[src/rtl/miriscv_lsu.sv]
// rtl/miriscv_lsu.sv - load/store unit bridging core memory requests to a gnt/rvalid data bus
// Three-state FSM: IDLE issues directly from core inputs, REQ replays latched request, RESP extracts load data.

module miriscv_lsu (
  input  logic        clk_i,
  input  logic        arstn_i,
  input  logic        lsu_req_i,
  input  logic        lsu_we_i,
  input  logic [2:0]  lsu_size_i,
  input  logic [31:0] lsu_addr_i,
  input  logic [31:0] lsu_data_i,
  output logic [31:0] lsu_data_o,
  output logic        lsu_stall_req_o,
  output logic        lsu_misalign_o,
  output logic        data_req_o,
  output logic        data_we_o,
  output logic [3:0]  data_be_o,
  output logic [31:0] data_addr_o,
  output logic [31:0] data_wdata_o,
  input  logic [31:0] data_rdata_i,
  input  logic        data_gnt_i,
  input  logic        data_rvalid_i
);

  localparam logic [2:0] SZ_B  = 3'd0;
  localparam logic [2:0] SZ_H  = 3'd1;
  localparam logic [2:0] SZ_W  = 3'd2;
  localparam logic [2:0] SZ_BU = 3'd4;
  localparam logic [2:0] SZ_HU = 3'd5;

  typedef enum logic [1:0] {
    ST_IDLE = 2'd0,
    ST_REQ  = 2'd1,
    ST_RESP = 2'd2
  } state_t;

  state_t state_q, state_d;

  logic        we_q;
  logic [2:0]  size_q;
  logic [1:0]  off_q;
  logic [31:0] addr_q;
  logic [3:0]  be_q;
  logic [31:0] wdata_q;

  logic        legal;
  logic        issue;
  logic [3:0]  be_in;
  logic [31:0] wdata_in;
  logic [7:0]  rd_byte;
  logic [15:0] rd_half;
  logic [31:0] load_ext;

  always_comb begin
    legal = 1'b0;
    case (lsu_size_i)
      SZ_B:  legal = 1'b1;
      SZ_H:  legal = ~lsu_addr_i[0];
      SZ_W:  legal = (lsu_addr_i[1:0] == 2'b00);
      SZ_BU: legal = ~lsu_we_i;
      SZ_HU: legal = ~lsu_we_i & ~lsu_addr_i[0];
      default: legal = 1'b0;
    endcase
  end

  // Loads use the same lane enables as an equal-size store
  always_comb begin
    be_in    = 4'b1111;
    wdata_in = lsu_data_i;
    case (lsu_size_i[1:0])
      2'b00: begin
        be_in    = 4'b0001 << lsu_addr_i[1:0];
        wdata_in = {4{lsu_data_i[7:0]}};
      end
      2'b01: begin
        be_in    = 4'b0011 << {lsu_addr_i[1], 1'b0};
        wdata_in = {2{lsu_data_i[15:0]}};
      end
      default: begin
        be_in    = 4'b1111;
        wdata_in = lsu_data_i;
      end
    endcase
  end

  always_comb begin
    rd_byte = data_rdata_i[7:0];
    case (off_q)
      2'd0: rd_byte = data_rdata_i[7:0];
      2'd1: rd_byte = data_rdata_i[15:8];
      2'd2: rd_byte = data_rdata_i[23:16];
      2'd3: rd_byte = data_rdata_i[31:24];
      default: rd_byte = data_rdata_i[7:0];
    endcase
    rd_half = off_q[1] ? data_rdata_i[31:16] : data_rdata_i[15:0];
    case (size_q)
      SZ_B:  load_ext = {{24{rd_byte[7]}}, rd_byte};
      SZ_BU: load_ext = {24'd0, rd_byte};
      SZ_H:  load_ext = {{16{rd_half[15]}}, rd_half};
      SZ_HU: load_ext = {16'd0, rd_half};
      SZ_W:  load_ext = data_rdata_i;
      default: load_ext = 32'd0;
    endcase
  end

  assign issue = (state_q == ST_IDLE) && lsu_req_i && legal;

  // Outputs are gated by arstn_i so everything reads zero while reset is held
  always_comb begin
    state_d         = state_q;
    data_req_o      = 1'b0;
    data_we_o       = 1'b0;
    data_be_o       = 4'b0000;
    data_addr_o     = 32'd0;
    data_wdata_o    = 32'd0;
    lsu_stall_req_o = 1'b0;
    lsu_misalign_o  = 1'b0;
    lsu_data_o      = 32'd0;
    if (arstn_i) begin
      case (state_q)
        ST_IDLE: begin
          if (lsu_req_i) begin
            if (legal) begin
              data_req_o      = 1'b1;
              data_we_o       = lsu_we_i;
              data_be_o       = be_in;
              data_addr_o     = {lsu_addr_i[31:2], 2'b00};
              data_wdata_o    = wdata_in;
              lsu_stall_req_o = 1'b1;
              state_d         = data_gnt_i ? ST_RESP : ST_REQ;
            end else begin
              lsu_misalign_o = 1'b1;
            end
          end
        end
        ST_REQ: begin
          data_req_o      = 1'b1;
          data_we_o       = we_q;
          data_be_o       = be_q;
          data_addr_o     = addr_q;
          data_wdata_o    = wdata_q;
          lsu_stall_req_o = 1'b1;
          if (data_gnt_i) state_d = ST_RESP;
        end
        ST_RESP: begin
          lsu_stall_req_o = ~data_rvalid_i;
          if (data_rvalid_i) begin
            state_d = ST_IDLE;
            if (!we_q) lsu_data_o = load_ext;
          end
        end
        default: state_d = ST_IDLE;
      endcase
    end
  end

  always_ff @(posedge clk_i or negedge arstn_i) begin
    if (!arstn_i) begin
      state_q <= ST_IDLE;
      we_q    <= 1'b0;
      size_q  <= 3'd0;
      off_q   <= 2'd0;
      addr_q  <= 32'd0;
      be_q    <= 4'd0;
      wdata_q <= 32'd0;
    end else begin
      state_q <= state_d;
      if (issue) begin
        we_q    <= lsu_we_i;
        size_q  <= lsu_size_i;
        off_q   <= lsu_addr_i[1:0];
        addr_q  <= {lsu_addr_i[31:2], 2'b00};
        be_q    <= be_in;
        wdata_q <= wdata_in;
      end
    end
  end

endmodule

[config.mk]
export PLATFORM = ihp-sg13g2
export DESIGN_NAME = miriscv_lsu
export DESIGN_NICKNAME = d
export VERILOG_FILES = /design/src/rtl/miriscv_lsu.sv
export SDC_FILE = /design/constraint.sdc
export NUM_CORES = 1
export LEC_CHECK = 0
export ABC_AREA = 1
export BUFFER_PORTS_ARGS = -buffer_cell sg13g2_buf_2
export CAP_MARGIN = 20
export CORE_MARGIN = 20
export CORE_UTILIZATION = 52
export DETAILED_ROUTE_END_ITERATION = 10
export PLACE_DENSITY_LB_ADDON = 0.15
export SLEW_MARGIN = 20
export SYNTH_ARGS = -nofsm -noshare
export SYNTH_HDL_FRONTEND = slang
export SYNTH_SLANG_ARGS = --single-unit
export TNS_END_PERCENT = 50
[constraint.sdc]
create_clock -name clk_i -period 1.1 [get_ports clk_i]
set_input_delay 0.165 -clock clk_i [delete_from_list [all_inputs] [get_ports clk_i]]
set_output_delay 0.165 -clock clk_i [all_outputs]
set_load 0.02 [all_outputs]
==> results of run 1 <==
## final cells by class
| class | instances | area (um^2) | area share [%] |
|---|---|---|---|
| Clock buffer | 17 | 391.9 | 2.484 |
| Inverter | 36 | 230.4 | 1.461 |
| Tie cell | 2 | 14.52 | 0.09201 |
| Timing Repair Buffer | 521 | 5991 | 37.98 |
| Clock inverter | 6 | 32.66 | 0.2070 |
| Multi-Input combinational cell | 587 | 5487 | 34.78 |
| Sequential cell | 74 | 3629 | 23.00 |
## power groups by stage
stage	Clock (W)	Combinational (W)	Sequential, W
floorplan	0	0.00305	0.00576
global placement	0	0.00461	0.00587
detailed placement	0	0.00477	0.00591
CTS	0.00191	0.00570	0.00590
global route	0.00202	0.00754	0.00606
finish	0.00191	0.00704	0.00598
## per-layer routing
layer   global-route usage, %  vias up
Metal1                      -     3473
Metal2                  34.64     3414
Metal3                  18.17      436
Metal4                 0.7379        2
Metal5                      0        -
## layout by cell type, fill, tap and decap left out
cell and n:
o21ai_1 24, nor2_1 13, nor2b_2 4, nand3_1 94
nor2b_1 21, inv_4 1, buf_4 11, nand2_1 234
buf_2 206, dfrbpq_1 72, and3_1 1, buf_16 9
inv_8 1, a21oi_2 43, buf_1 209, inv_2 9
inv_1 31, and2_1 1, a21oi_1 35, buf_8 103
nor4_2 1, a22oi_1 7, tielo 2, mux2_1 8
nand2b_1 8, nor2_2 28, nand2_2 43, nor3_1 4
nor3_2 18, dfrbpq_2 2
## state kept, by name, indices dropped and copies added, names as in the netlist
name	count
we_q	1
addr_q	30
be_q	4
size_q	3
wdata_q	32
off_q	2
state_q	2
## worst max-delay path by stage
stage                             start          endpoint  cells past startpoint
after floorplan           lsu_size_i[1]   lsu_stall_req_o                     12
after global placement    lsu_size_i[1]  data_wdata_o[24]                     11
after detailed placement  lsu_size_i[1]  data_wdata_o[24]                     11
after CTS                      off_q[1]    lsu_data_o[13]                     10
after global routing         state_q[1]   data_addr_o[14]                      9
final                        state_q[1]   data_addr_o[14]                      9
## what timing repair did
action / 4_1_cts / 5_1_grt
pin swaps: 64 / 71
resized for setup: 82 / 156
cloned: 0 / 0
endpoints found under the setup margin: 115 / 170
setup buffers: 78 / 47
## cell families after synthesis
kind of cell	share of synthesized area [%]
mux	1.527
other cells	0.07637
simple gates	39.46
flops	38.15
compound gates	10.54
buf+inv	10.25
## stage by stage
step	setup TNS, ns	util [%]
after floorplan	-0.1449	-
after global placement	-22.42	72.27
after detailed placement	-28.94	72.31
after CTS	-37.07	81.34
after global routing	-65.15	88.41
final	-51.59	88.41
## worst reg2reg max path: stages (launching register included)
cell      delay, ns
dfrbpq_1       0.19
nor2_2         0.09
inv_2          0.05
nor2_2         0.11
buf_2          0.11
buf_8          0.09
buf_16         0.08
nand3_1        0.11
buf_1          0.10
buf_1          0.07
buf_1          0.06
buf_1          0.06
buf_1          0.06
buf_1          0.06
buf_1          0.07
buf_1          0.06
nand2_1        0.03
==> summary.txt, run 1 <==
Worst setup path
  – Worst path cell trace: nor2_2, inv_2, nor2_2, buf_2, buf_8, buf_8, nand3_1, a21oi_2, buf_8
  – Crit. End Element: primary output
  – Family with the most delay on the worst path: buffers and inverters
  – FF-to-FF path depth: 16
  – CP max stage delay: between 0.15 and 0.2 ns
  – Worst-path fanout max: 7
  – R2R Setup Slk: -0.40 ns
  – CP arrival: roughly 1.5 ns
  – Worst EP required: between 0.9 and 1 ns
  – Most used cell, CP: buf_8
  – Setup CP Type: reg -> out
  – Worst R2R End: wdata_q[12]
  – Sum of buffers and inverters on the critical path: 5
  – Slowest-stage cell, CP: dfrbpq_1
  – Worst r2r src: state_q[1]
  – Setup crit start kind: flop

Power
  – P per Cell Area: roughly 950 mW/mm^2
  – LEAKAGE: 312.7 nW
  – Total power: 0.01493 W
  – Clock group share of total power: approximately 13%
  – Psw: roughly 0.0048 W
  – Reg power frac: 40.1%
  – Maximum VDD drop: 17.06 mV
  – Combinational power share: a little under half
  – Sw frac: around 32%
  – Pint: just over 0.01 W

Route
  – Top Layer Used: Metal5
  – Wire length on Metal3: around 13 mm
  – Vias after detailed routing: around 7300
  – Post-route ant nets: 0
  – Routed wire length: 33.43 mm
  – Initial DRC count: slightly below 500
  – Metal2 WL: ~18 mm
  – Drt drc: 0
  – Metal4 Wirelength: ~3 mm
  – First-pass DRT Iterations: 4
  – Via/cell ratio: around 5.9
  – Avg WL per Cell: between 20 and 30 um

Floorplanning
  – Die width: around 180 um
  – Tapcells: 0
  – Die Span Y: ~180 um
  – Row cnt: 35
  – I/O Pins: about 210
  – Core region area: ~0.018 mm^2
  – Die area: 0.03069 mm^2
  – Initial Utilization: a little over half

Timing
  – Worst-Margin Slew: 0.2455 ns
  – Fin. max-slew vios: 0
  – Final Skew: approximately 0.0054 ns
  – Setup ws final: -0.5387 ns
  – Final hold violations: 0
  – Relative slew slack: 90.21%
  – FMAX: around 0.61 GHz
  – Setup-failing EPs final: roughly 170
  – Fin crit period: ~1.6 ns
  – Period utilization: 149.0%
  – Max-fanout violation count: 1
  – Min Hold Slack: between 0.09 and 0.1 ns
  – Unrepaired setup endpoints after global routing: yes

Global route
  – Initial antenna violation count: 0
  – Grt ovf: 0
  – Vias in the first global route: 6743
  – Total track usage: approximately an eighth
  – First-pass GRT wire length: between 40 and 50 mm
  – Largest net degree at the start of global routing: 17

Placed design
  – Final HPWL DP: roughly 23 mm
  – Worst slack at placement: -0.2562 ns
  – Area post-placement: approximately 0.013 mm^2
  – Dpl cells: about 1100
  – Buffers on Ports: around 210
  – Gpl congestion: 0.5747

CTS
  – # hold bufs at CTS: 0
  – Root buffer cell: buf_4
  – H-tree depth: 4
  – CTS clock-pin slew for the worst setup and hold paths: ~0.040 ns
  – CTS tree: built
  – Worst-skew pair later-pin latency: roughly 0.33 ns
  – Clk sinks: between 70 and 80
  – CTS buffer count: 17
  – CTS Buffer Depth: 2

Synth
  – Top area cells in the synthesized netlist: dfrbpq_1 (38%), nand2_1 (21%), nand3_1 (9.0%)
  – Yosys warnings: 1
  – FF+latch count, synth: 74
  – Area leader, netlist: dfrbpq_1
  – Cells after Synth: about 750
  – Top FF cell, synth: dfrbpq_1
  – Seq/Total Area, Yosys: about two fifths
  – Syn avg cell area: 12.60 um^2
  – Synth top cells by count: nand2_1 (274), nand3_1 (94), a21oi_1 (78)
  – Cell area after synthesis: between 0.009 and 0.01 mm^2
  – Top cell type's share of synthesized area: around two fifths
  – Yosys cell types: 27
  – Most frequent cell after synthesis: nand2_1

Cells and area
  – N_diodes: 0
  – Syn-to-layout area delta: 66.00%
  – Share of layout cells above drive strength 1: 38.54%
  – Cell area after layout: between 0.015 and 0.02 mm^2
  – Layout Cells excl Fill: 1243
  – Nets: 1344
  – # fillers: between 500 and 600

Worst hold path
  – Hold Path Sink: addr_q[7]
  – Hold WC Path Type: in -> reg
  – Hold path start: lsu_addr_i[7]
  – Hold path cells: 4

Status
  – Failing checks: fanout limit, setup timing
  – Outcome: finished, violations left

Run
  – Max_cap viols: 0
Power figures use the tool's default switching activity.
==> inputs of run 2 (changes only) <==
--- a/config.mk
+++ b/config.mk
@@ -9,7 +9,7 @@
 export BUFFER_PORTS_ARGS = -buffer_cell sg13g2_buf_2
 export CAP_MARGIN = 20
 export CORE_MARGIN = 20
-export CORE_UTILIZATION = 52
+export CORE_UTILIZATION = 48
 export DETAILED_ROUTE_END_ITERATION = 10
 export PLACE_DENSITY_LB_ADDON = 0.15
 export SLEW_MARGIN = 20
==> run 2 against run 1 <==
Net effect: the flow still finishes with violations (fanout limit, setup timing); core utilization shrank 3.4 points; clock power is 65% higher; via count decreased by 3.8%; sequential power about the same; combinational power fell by 2%; routed wire length down 3.8%; final cell count down 0.24%; count of clock-buffer cells in the layout stayed put; global-route usage decreased by 0.26 points; flip-flop and latch count unchanged; critical endpoint is now data_wdata_o[30]; largest power group unchanged; highest routed layer is now Metal4.
==> summary.txt, run 2 (synthesis results as in run 1) <==
Status
  – Outcome: finished, violations left
  – Failing checks: fanout limit, setup timing

Cells and area
  – Cell area after layout: 0.01622 mm^2 (+2.8%)
  – Most common cell after layout, fill and taps aside: nand2_1
  – Most frequent cells in the layout: nand2_1 (223), buf_1 (207), buf_2 (206)
  – Register area: 0.003629 mm^2 (unchanged)
  – Syn-to-layout area delta: 70.62%
  – Biggest register: wdata_q
  – Top flop regs: wdata_q: 32 flops, addr_q: 30 flops, be_q: 4 flops
  – Flip-flop count of the largest register after layout: 32 (unchanged)
  – # fillers: 683 (+19%)
  – Share of layout cells above drive strength 1: 39.52% (+0.98 points)
  – Nets: 1341 (-0.22%)
  – Multi-input gate area: 0.005563 mm^2 (+1.4%)
  – N_diodes: 0 (unchanged)

Global route
  – Total track usage: 12.61% (-0.26 points)
  – Grt ovf: 0 (unchanged)
  – Metal3 usage: 18.19% (+0.020 points)
  – Busiest grt layer: Metal2
  – Largest net degree at the start of global routing: 17 (unchanged)
  – Metal4 GRT Util: 0.2871% (-0.45 points)
  – Metal2 usage: 33.87% (-0.77 points)
  – First-pass GRT wire length: 47.81 mm (+4.7%)
  – Initial antenna violation count: 0 (unchanged)
  – Vias in the first global route: 6844 (+1.5%)

Route
  – Initial DRC count: 473 (-4.1%)
  – Drt drc: 0 (unchanged)
  – First-pass DRT Iterations: 4 (unchanged)
  – Via/cell ratio: 5.681 (-3.6%)
  – Avg WL per Cell: 25.94 um (-3.5%)
  – Vias after detailed routing: 7044 (-3.8%)
  – Routed wire length: 32.17 mm (-3.8%)
  – Post-route ant nets: 0 (unchanged)

Timing
  – Worst-Margin Slew: 0.2529 ns (+0.007473 ns)
  – Final Skew: 0.005892 ns (+0.0004965 ns)
  – Setup ws final: -0.4525 ns (+0.08628 ns)
  – Max-fanout violation count: 1 (unchanged)
  – Fin crit period: 1.552 ns (-0.08628 ns)
  – Min Hold Slack: 0.1203 ns (+0.02740 ns)
  – Setup-failing EPs final: 174 (+0.58%)
  – FMAX: 0.6441 GHz (+5.6%)
  – Fin. max-slew vios: 0 (unchanged)
  – Final hold violations: 0 (unchanged)
  – Unrepaired setup endpoints after global routing: yes
  – Relative slew slack: 89.91% (-0.30 points)
  – Period utilization: 141.1% (-7.8 points)

Worst setup path
  – Crit. End Element: primary output
  – Setup CP Type: reg -> out
  – CP max stage delay: 0.19 ns (about the same)
  – Number of cells on the critical path: 9 (unchanged)
  – R2R Setup Slk: -0.41 ns (about the same)
  – Worst R2R End: wdata_q[30]
  – Worst setup startpoint: state_q[1]
  – Worst r2r src: state_q[1]
  – Worst Setup EP: data_wdata_o[30]
  – FF-to-FF path depth: 15 (-1)
  – Setup crit start kind: flop
  – Worst EP required: 0.94 ns (about the same)
  – Slowest-stage cell, CP: dfrbpq_2
  – Worst-path fanout max: 6 (-1)
  – Sum of buffers and inverters on the critical path: 5 (unchanged)
  – Family with the most delay on the worst path: buffers and inverters
  – Worst path cell trace: nor2_2, inv_2, nor2_2, buf_8, buf_16, nand3_1, buf_1, a21oi_2, buf_8
  – CP arrival: 1.39 ns (-0.08 ns)

Placed design
  – Final HPWL DP: 23.03 mm (+1.8%)
  – Area post-placement: 0.01269 mm^2 (-1.7%)
  – Gpl congestion: 0.5941 (+3.4%)
  – Buffers on Ports: 206 (unchanged)

Floorplanning
  – Tapcells: 0 (unchanged)
  – Die area: 0.03266 mm^2 (+6.4%)
  – Die width: 180.7 um (+3.2%)
  – I/O Pins: 209 (unchanged)
  – Initial Utilization: 49.83% (-3.4 points)
  – Die Span Y: 180.7 um (+3.2%)
  – Row cnt: 36 (+2.9%)
  – Core region area: 0.01907 mm^2 (+6.9%)

CTS
  – H-tree depth: 4 (unchanged)
  – CTS Buffer Depth: 2 (unchanged)
  – # hold bufs at CTS: 0 (unchanged)
  – Worst-skew pair later-pin latency: 0.29 ns (-0.04 ns)
  – Root buffer cell: buf_8
  – Clk sinks: 74 (unchanged)
  – CTS tree: built
  – CTS buffer count: 17 (unchanged)
  – CTS clock-pin slew for the worst setup and hold paths: 0.03 ns (about the same)

Run
  – Max_cap viols: 0 (unchanged)

Worst hold path
  – Hold path start: lsu_addr_i[6]
  – Hold WC Path Type: in -> reg

Power
  – Combinational power share: 43.0% (-4.1 points)
  – Reg power frac: 37.4% (-2.7 points)
  – P per Cell Area: 988.7 mW/mm^2 (+4.5%)
  – Sw frac: 30.06% (-1.9 points)
  – Psw: 0.004819 W (+0.89%)
  – Clock group share of total power: 19.6% (+6.8 points)
  – Maximum VDD drop: 23.61 mV (+38%)
  – Pint: 0.01121 W (+10%)
  – LEAKAGE: 366.6 nW (+17%)
==> run 2: stage by stage <==
stage | setup slack (ns) | instances | util [%] | setup TNS (ns) | power (W)
2_1_floorplan | -0.008055 | 755 | - | -0.1449 | 0.008807
3_3_place_gp | -0.2265 | 1113 | 66.52 | -21.21 | 0.01034
3_5_place_dp | -0.2698 | 1113 | 66.52 | -28.23 | 0.01054
4_1_cts | -0.4119 | 1237 | 78.48 | -43.82 | 0.01473
5_1_grt | -0.5258 | 1240 | 85.02 | -63.00 | 0.01680
6_report | -0.4525 | 1240 | 85.02 | -51.77 | 0.01603
==> run 2: per-layer routing <==
metal	wire, um	share of wire (%)
Metal4	2020	6.3
Metal3	12760	40
Metal5	0	0
Metal2	17390	54
==> run 2: worst min-delay path by stage <==
stage,to,slack [ns],cells past startpoint
final,addr_q[6],0.12,4
after global routing,addr_q[31],0.13,4
after CTS,addr_q[9],0.09,4
after detailed placement,wdata_q[17],0.28,2
after global placement,wdata_q[15],0.27,2
after floorplan,addr_q[10],0.26,0
==> run 2: area by class of cell <==
class                           count  share of cell area [%]
Clock buffer                       17                   4.621
Sequential cell                    74                   22.38
Inverter                           36                   1.376
Tie cell                            2                 0.08952
Multi-Input combinational cell    587                   34.31
Timing Repair Buffer              518                   37.03
Clock inverter                      6                  0.2014
==> run 2: timing repair <==
action / CTS / global route
gates resized for setup: 94 / 160
pin swaps: 70 / 47
endpoints found under the setup margin: 161 / 176
cloned: 0 / 0
setup buffers: 103 / 51
==> run 2: power by group through the flow <==
stage,sequential (W),combinational (W),clock [W]
6_report,0.00599,0.00689,0.00315
5_1_grt,0.00608,0.00743,0.00329
4_1_cts,0.00588,0.00567,0.00318
3_5_place_dp,0.00589,0.00465,0
3_3_place_gp,0.00586,0.00447,0
2_1_floorplan,0.00576,0.00305,0
==> run 2: worst reg2reg max path: stages (launching register included) <==
cell,delay [ns]
dfrbpq_2,0.19
nor2_2,0.08
inv_2,0.04
nor2_2,0.13
buf_8,0.13
buf_16,0.08
nand3_1,0.15
buf_2,0.12
buf_1,0.06
buf_1,0.06
buf_1,0.06
buf_1,0.06
buf_1,0.06
buf_1,0.07
buf_1,0.08
nand2_2,0.03
==> inputs of run 3 (changes only) <==
--- a/config.mk
+++ b/config.mk
@@ -9,9 +9,10 @@
 export BUFFER_PORTS_ARGS = -buffer_cell sg13g2_buf_2
 export CAP_MARGIN = 20
 export CORE_MARGIN = 20
-export CORE_UTILIZATION = 48
+export CORE_UTILIZATION = 52
 export DETAILED_ROUTE_END_ITERATION = 10
 export PLACE_DENSITY_LB_ADDON = 0.15
+export SETUP_SLACK_MARGIN = 0.4
 export SLEW_MARGIN = 20
 export SYNTH_ARGS = -nofsm -noshare
 export SYNTH_HDL_FRONTEND = slang
==> run 3 against run 2 <==
Net effect: the run still ends with fanout limit, setup timing unresolved; clock skew down 0.0014 ns; worst setup slack got worse by 0.087 ns; cell area rose by 1.5%; maximum frequency decreased by 5.3%; non-clock buffer count increased by 41; power down 4.2%; worst hold slack got worse by 0.023 ns; critical path depth is 7 higher; die area is 6.0% lower.
==> summary.txt, run 3 (synthesis results as in run 1) <==
Status
  – Outcome: finished, violations left
  – Failing checks: fanout limit, setup timing

CTS
  – CTS tree: built
  – # hold bufs at CTS: 0 (unchanged)
  – CTS clock-pin slew for the worst setup and hold paths: 0.04 ns (about the same)
  – CTS Buffer Depth: 2 (unchanged)
  – Worst-skew pair later-pin latency: 0.33 ns (+0.04 ns)
  – CTS buffer count: 17 (unchanged)
  – Clk sinks: 74 (unchanged)
  – Root buffer cell: buf_4
  – H-tree depth: 4 (unchanged)

Power
  – Sw frac: 33.03% (+3.0 points)
  – LEAKAGE: 304.7 nW (-17%)
  – P per Cell Area: 933.6 mW/mm^2 (-5.6%)
  – Clock group share of total power: 12.5% (-7.1 points)
  – Maximum VDD drop: 23.89 mV (+1.2%)
  – Pint: 0.01029 W (-8.3%)
  – Combinational power share: 48.6% (+5.6 points)
  – Psw: 0.005074 W (+5.3%)
  – Reg power frac: 38.9% (+1.5 points)

Cells and area
  – Most frequent cells in the layout: buf_1 (240), nand2_1 (236), buf_2 (200)
  – Flip-flop count of the largest register after layout: 32 (unchanged)
  – # fillers: 438 (-36%)
  – Layout Cells excl Fill: 1281 (+3.3%)
  – Biggest register: wdata_q
  – Most common cell after layout, fill and taps aside: buf_1
  – Nets: 1382 (+3.1%)
  – N_diodes: 0 (unchanged)
  – Top flop regs: wdata_q: 32 flops, addr_q: 30 flops, be_q: 4 flops
  – Syn-to-layout area delta: 73.12%
  – Share of layout cells above drive strength 1: 40.12% (+0.61 points)

Route
  – Vias after detailed routing: 7909 (+12%)
  – Metal2 WL: 18.57 mm (+6.7%)
  – Routed wire length: 38.05 mm (+18%)
  – Wire length on Metal3: 13.89 mm (+8.9%)
  – Initial DRC count: 740 (+56%)
  – Post-route ant nets: 0 (unchanged)
  – First-pass DRT Iterations: 5 (+1)
  – Via/cell ratio: 6.174 (+8.7%)
  – Metal4 Wirelength: 5.551 mm (+170%)
  – Avg WL per Cell: 29.70 um (+14%)
  – Drt drc: 0 (unchanged)

Floorplanning
  – Row cnt: 35 (-2.8%)
  – Die Span Y: 175.2 um (-3.1%)
  – Die width: 175.2 um (-3.1%)
  – I/O Pins: 209 (unchanged)
  – Core region area: 0.01784 mm^2 (-6.4%)
  – Die area: 0.03069 mm^2 (-6.0%)
  – Tapcells: 0 (unchanged)
  – Initial Utilization: 53.26% (+3.4 points)

Placed design
  – Buffers on Ports: 206 (unchanged)
  – Worst slack at placement: -0.2960 ns (-0.02612 ns)
  – Final HPWL DP: 23.02 mm (about the same)
  – Gpl congestion: 0.5660 (-4.7%)
  – Dpl cells: 1110 (-0.27%)

Timing
  – Setup-failing EPs final: 176 (+1.1%)
  – Max-fanout violation count: 1 (unchanged)
  – Worst-Margin Slew: 0.2175 ns (-0.03541 ns)
  – Min Hold Slack: 0.09730 ns (-0.02298 ns)
  – Final hold violations: 0 (unchanged)
  – Final Skew: 0.004505 ns (-0.001387 ns)
  – Relative slew slack: 91.32% (+1.4 points)
  – Unrepaired setup endpoints after global routing: yes
  – Period utilization: 149.0% (+7.9 points)
  – Fin. max-slew vios: 0 (unchanged)
  – Setup ws final: -0.5392 ns (-0.08678 ns)
  – FMAX: 0.6100 GHz (-5.3%)
  – Fin crit period: 1.639 ns (+0.08678 ns)

Worst setup path
  – Setup crit start kind: flop
  – Worst EP required: 1.31 ns (+0.37 ns)
  – Crit. End Element: flop
  – Worst r2r src: state_q[0]
  – CP arrival: 1.85 ns (+0.46 ns)
  – Worst setup startpoint: state_q[0]
  – Worst-path fanout max: 8 (+2)
  – Setup CP Type: reg -> reg

Global route
  – First-pass GRT wire length: 50.30 mm (+5.2%)
  – Grt ovf: 0 (unchanged)
  – Total track usage: 14.21% (+1.6 points)
  – Initial antenna violation count: 0 (unchanged)
  – Vias in the first global route: 7176 (+4.9%)
  – Largest net degree at the start of global routing: 17 (unchanged)

Run
  – Max_cap viols: 0 (unchanged)

Worst hold path
  – Hold WC Path Type: in -> reg
  – Hold path start: lsu_addr_i[19]
run 3: changes by cell type in the layout (fill, tap and decap cells not counted), moves of 6 or more:
| cell | delta |
|---|---|
| buf_2 | -6 |
| nor2_1 | -8 |
| a21oi_2 | +20 |
| a21oi_1 | -20 |
| nand2_2 | -13 |
| nor2_2 | +8 |
| buf_16 | -17 |
| buf_8 | +32 |
| buf_1 | +33 |
| nand2_1 | +13 |
run 3: what timing repair did:
| item | in CTS | in global routing |
|---|---|---|
| resized for setup | 97 | 104 |
| setup endpoints to repair | 199 | 191 |
| pin swaps | 89 | 40 |
| setup buffers | 111 | 37 |
run 3: area by class of cell:
| cell class | instances | area [um^2] | share of cell area, % |
|---|---|---|---|
| Clock buffer | 17 | 391.9 | 2.382 |
| Inverter | 36 | 223.2 | 1.356 |
| Sequential cell | 74 | 3629 | 22.06 |
| Timing Repair Buffer | 559 | 6516 | 39.60 |
| Multi-Input combinational cell | 587 | 5646 | 34.32 |
| Clock inverter | 6 | 32.66 | 0.1985 |
| Tie cell | 2 | 14.52 | 0.08822 |
run 3: worst max-delay path, cell delays in order, from the launching register on:
cell	delay (ns)
dfrbpq_1	0.20
nor2_2	0.09
inv_2	0.05
nor2_2	0.10
buf_8	0.11
buf_16	0.08
buf_8	0.07
nand3_1	0.13
buf_1	0.11
buf_1	0.07
buf_1	0.07
buf_1	0.06
buf_1	0.07
buf_1	0.08
buf_1	0.09
buf_2	0.10
nand2_2	0.04
run 3: layer usage:
layer   GRT usage [%]  part of all wire, %
Metal5              0                 0.12
Metal4          2.214                   15
Metal3          18.35                   37
Metal2          39.14                   49
run 3: power groups by stage:
stage          Clock, W  Combinational, W  Sequential [W]
2_1_floorplan         0           0.00337         0.00576
3_3_place_gp          0           0.00490         0.00585
3_5_place_dp          0           0.00513         0.00589
4_1_cts         0.00189           0.00620         0.00588
5_1_grt         0.00202           0.00791         0.00605
6_report        0.00192           0.00747         0.00598
run 3: path summary, 6_finish.rpt:
check	slack (ns)	cells after the start	endpoint
setup / recovery	-0.54	16	wdata_q[31]
hold / removal	0.1	4	addr_q[19]
setup reg to reg	-0.54	16	wdata_q[31]
hold reg to reg	0.29	2	addr_q[11]
max in group asynchronous	0.40	4	wdata_q[11]
min in group asynchronous	0.36	3	addr_q[16]
run 3: metrics by stage:
stage	total power [W]	setup TNS (ns)	cell area [um^2]	utilization [%]
4_1_cts	0.01397	-52.81	15390	86.26
3_3_place_gp	0.01075	-20.67	13170	73.83
5_1_grt	0.01599	-87.87	16450	92.20
2_1_floorplan	0.009130	0	10150	-
3_5_place_dp	0.01103	-26.15	13190	73.91
6_report	0.01536	-73.67	16450	92.20
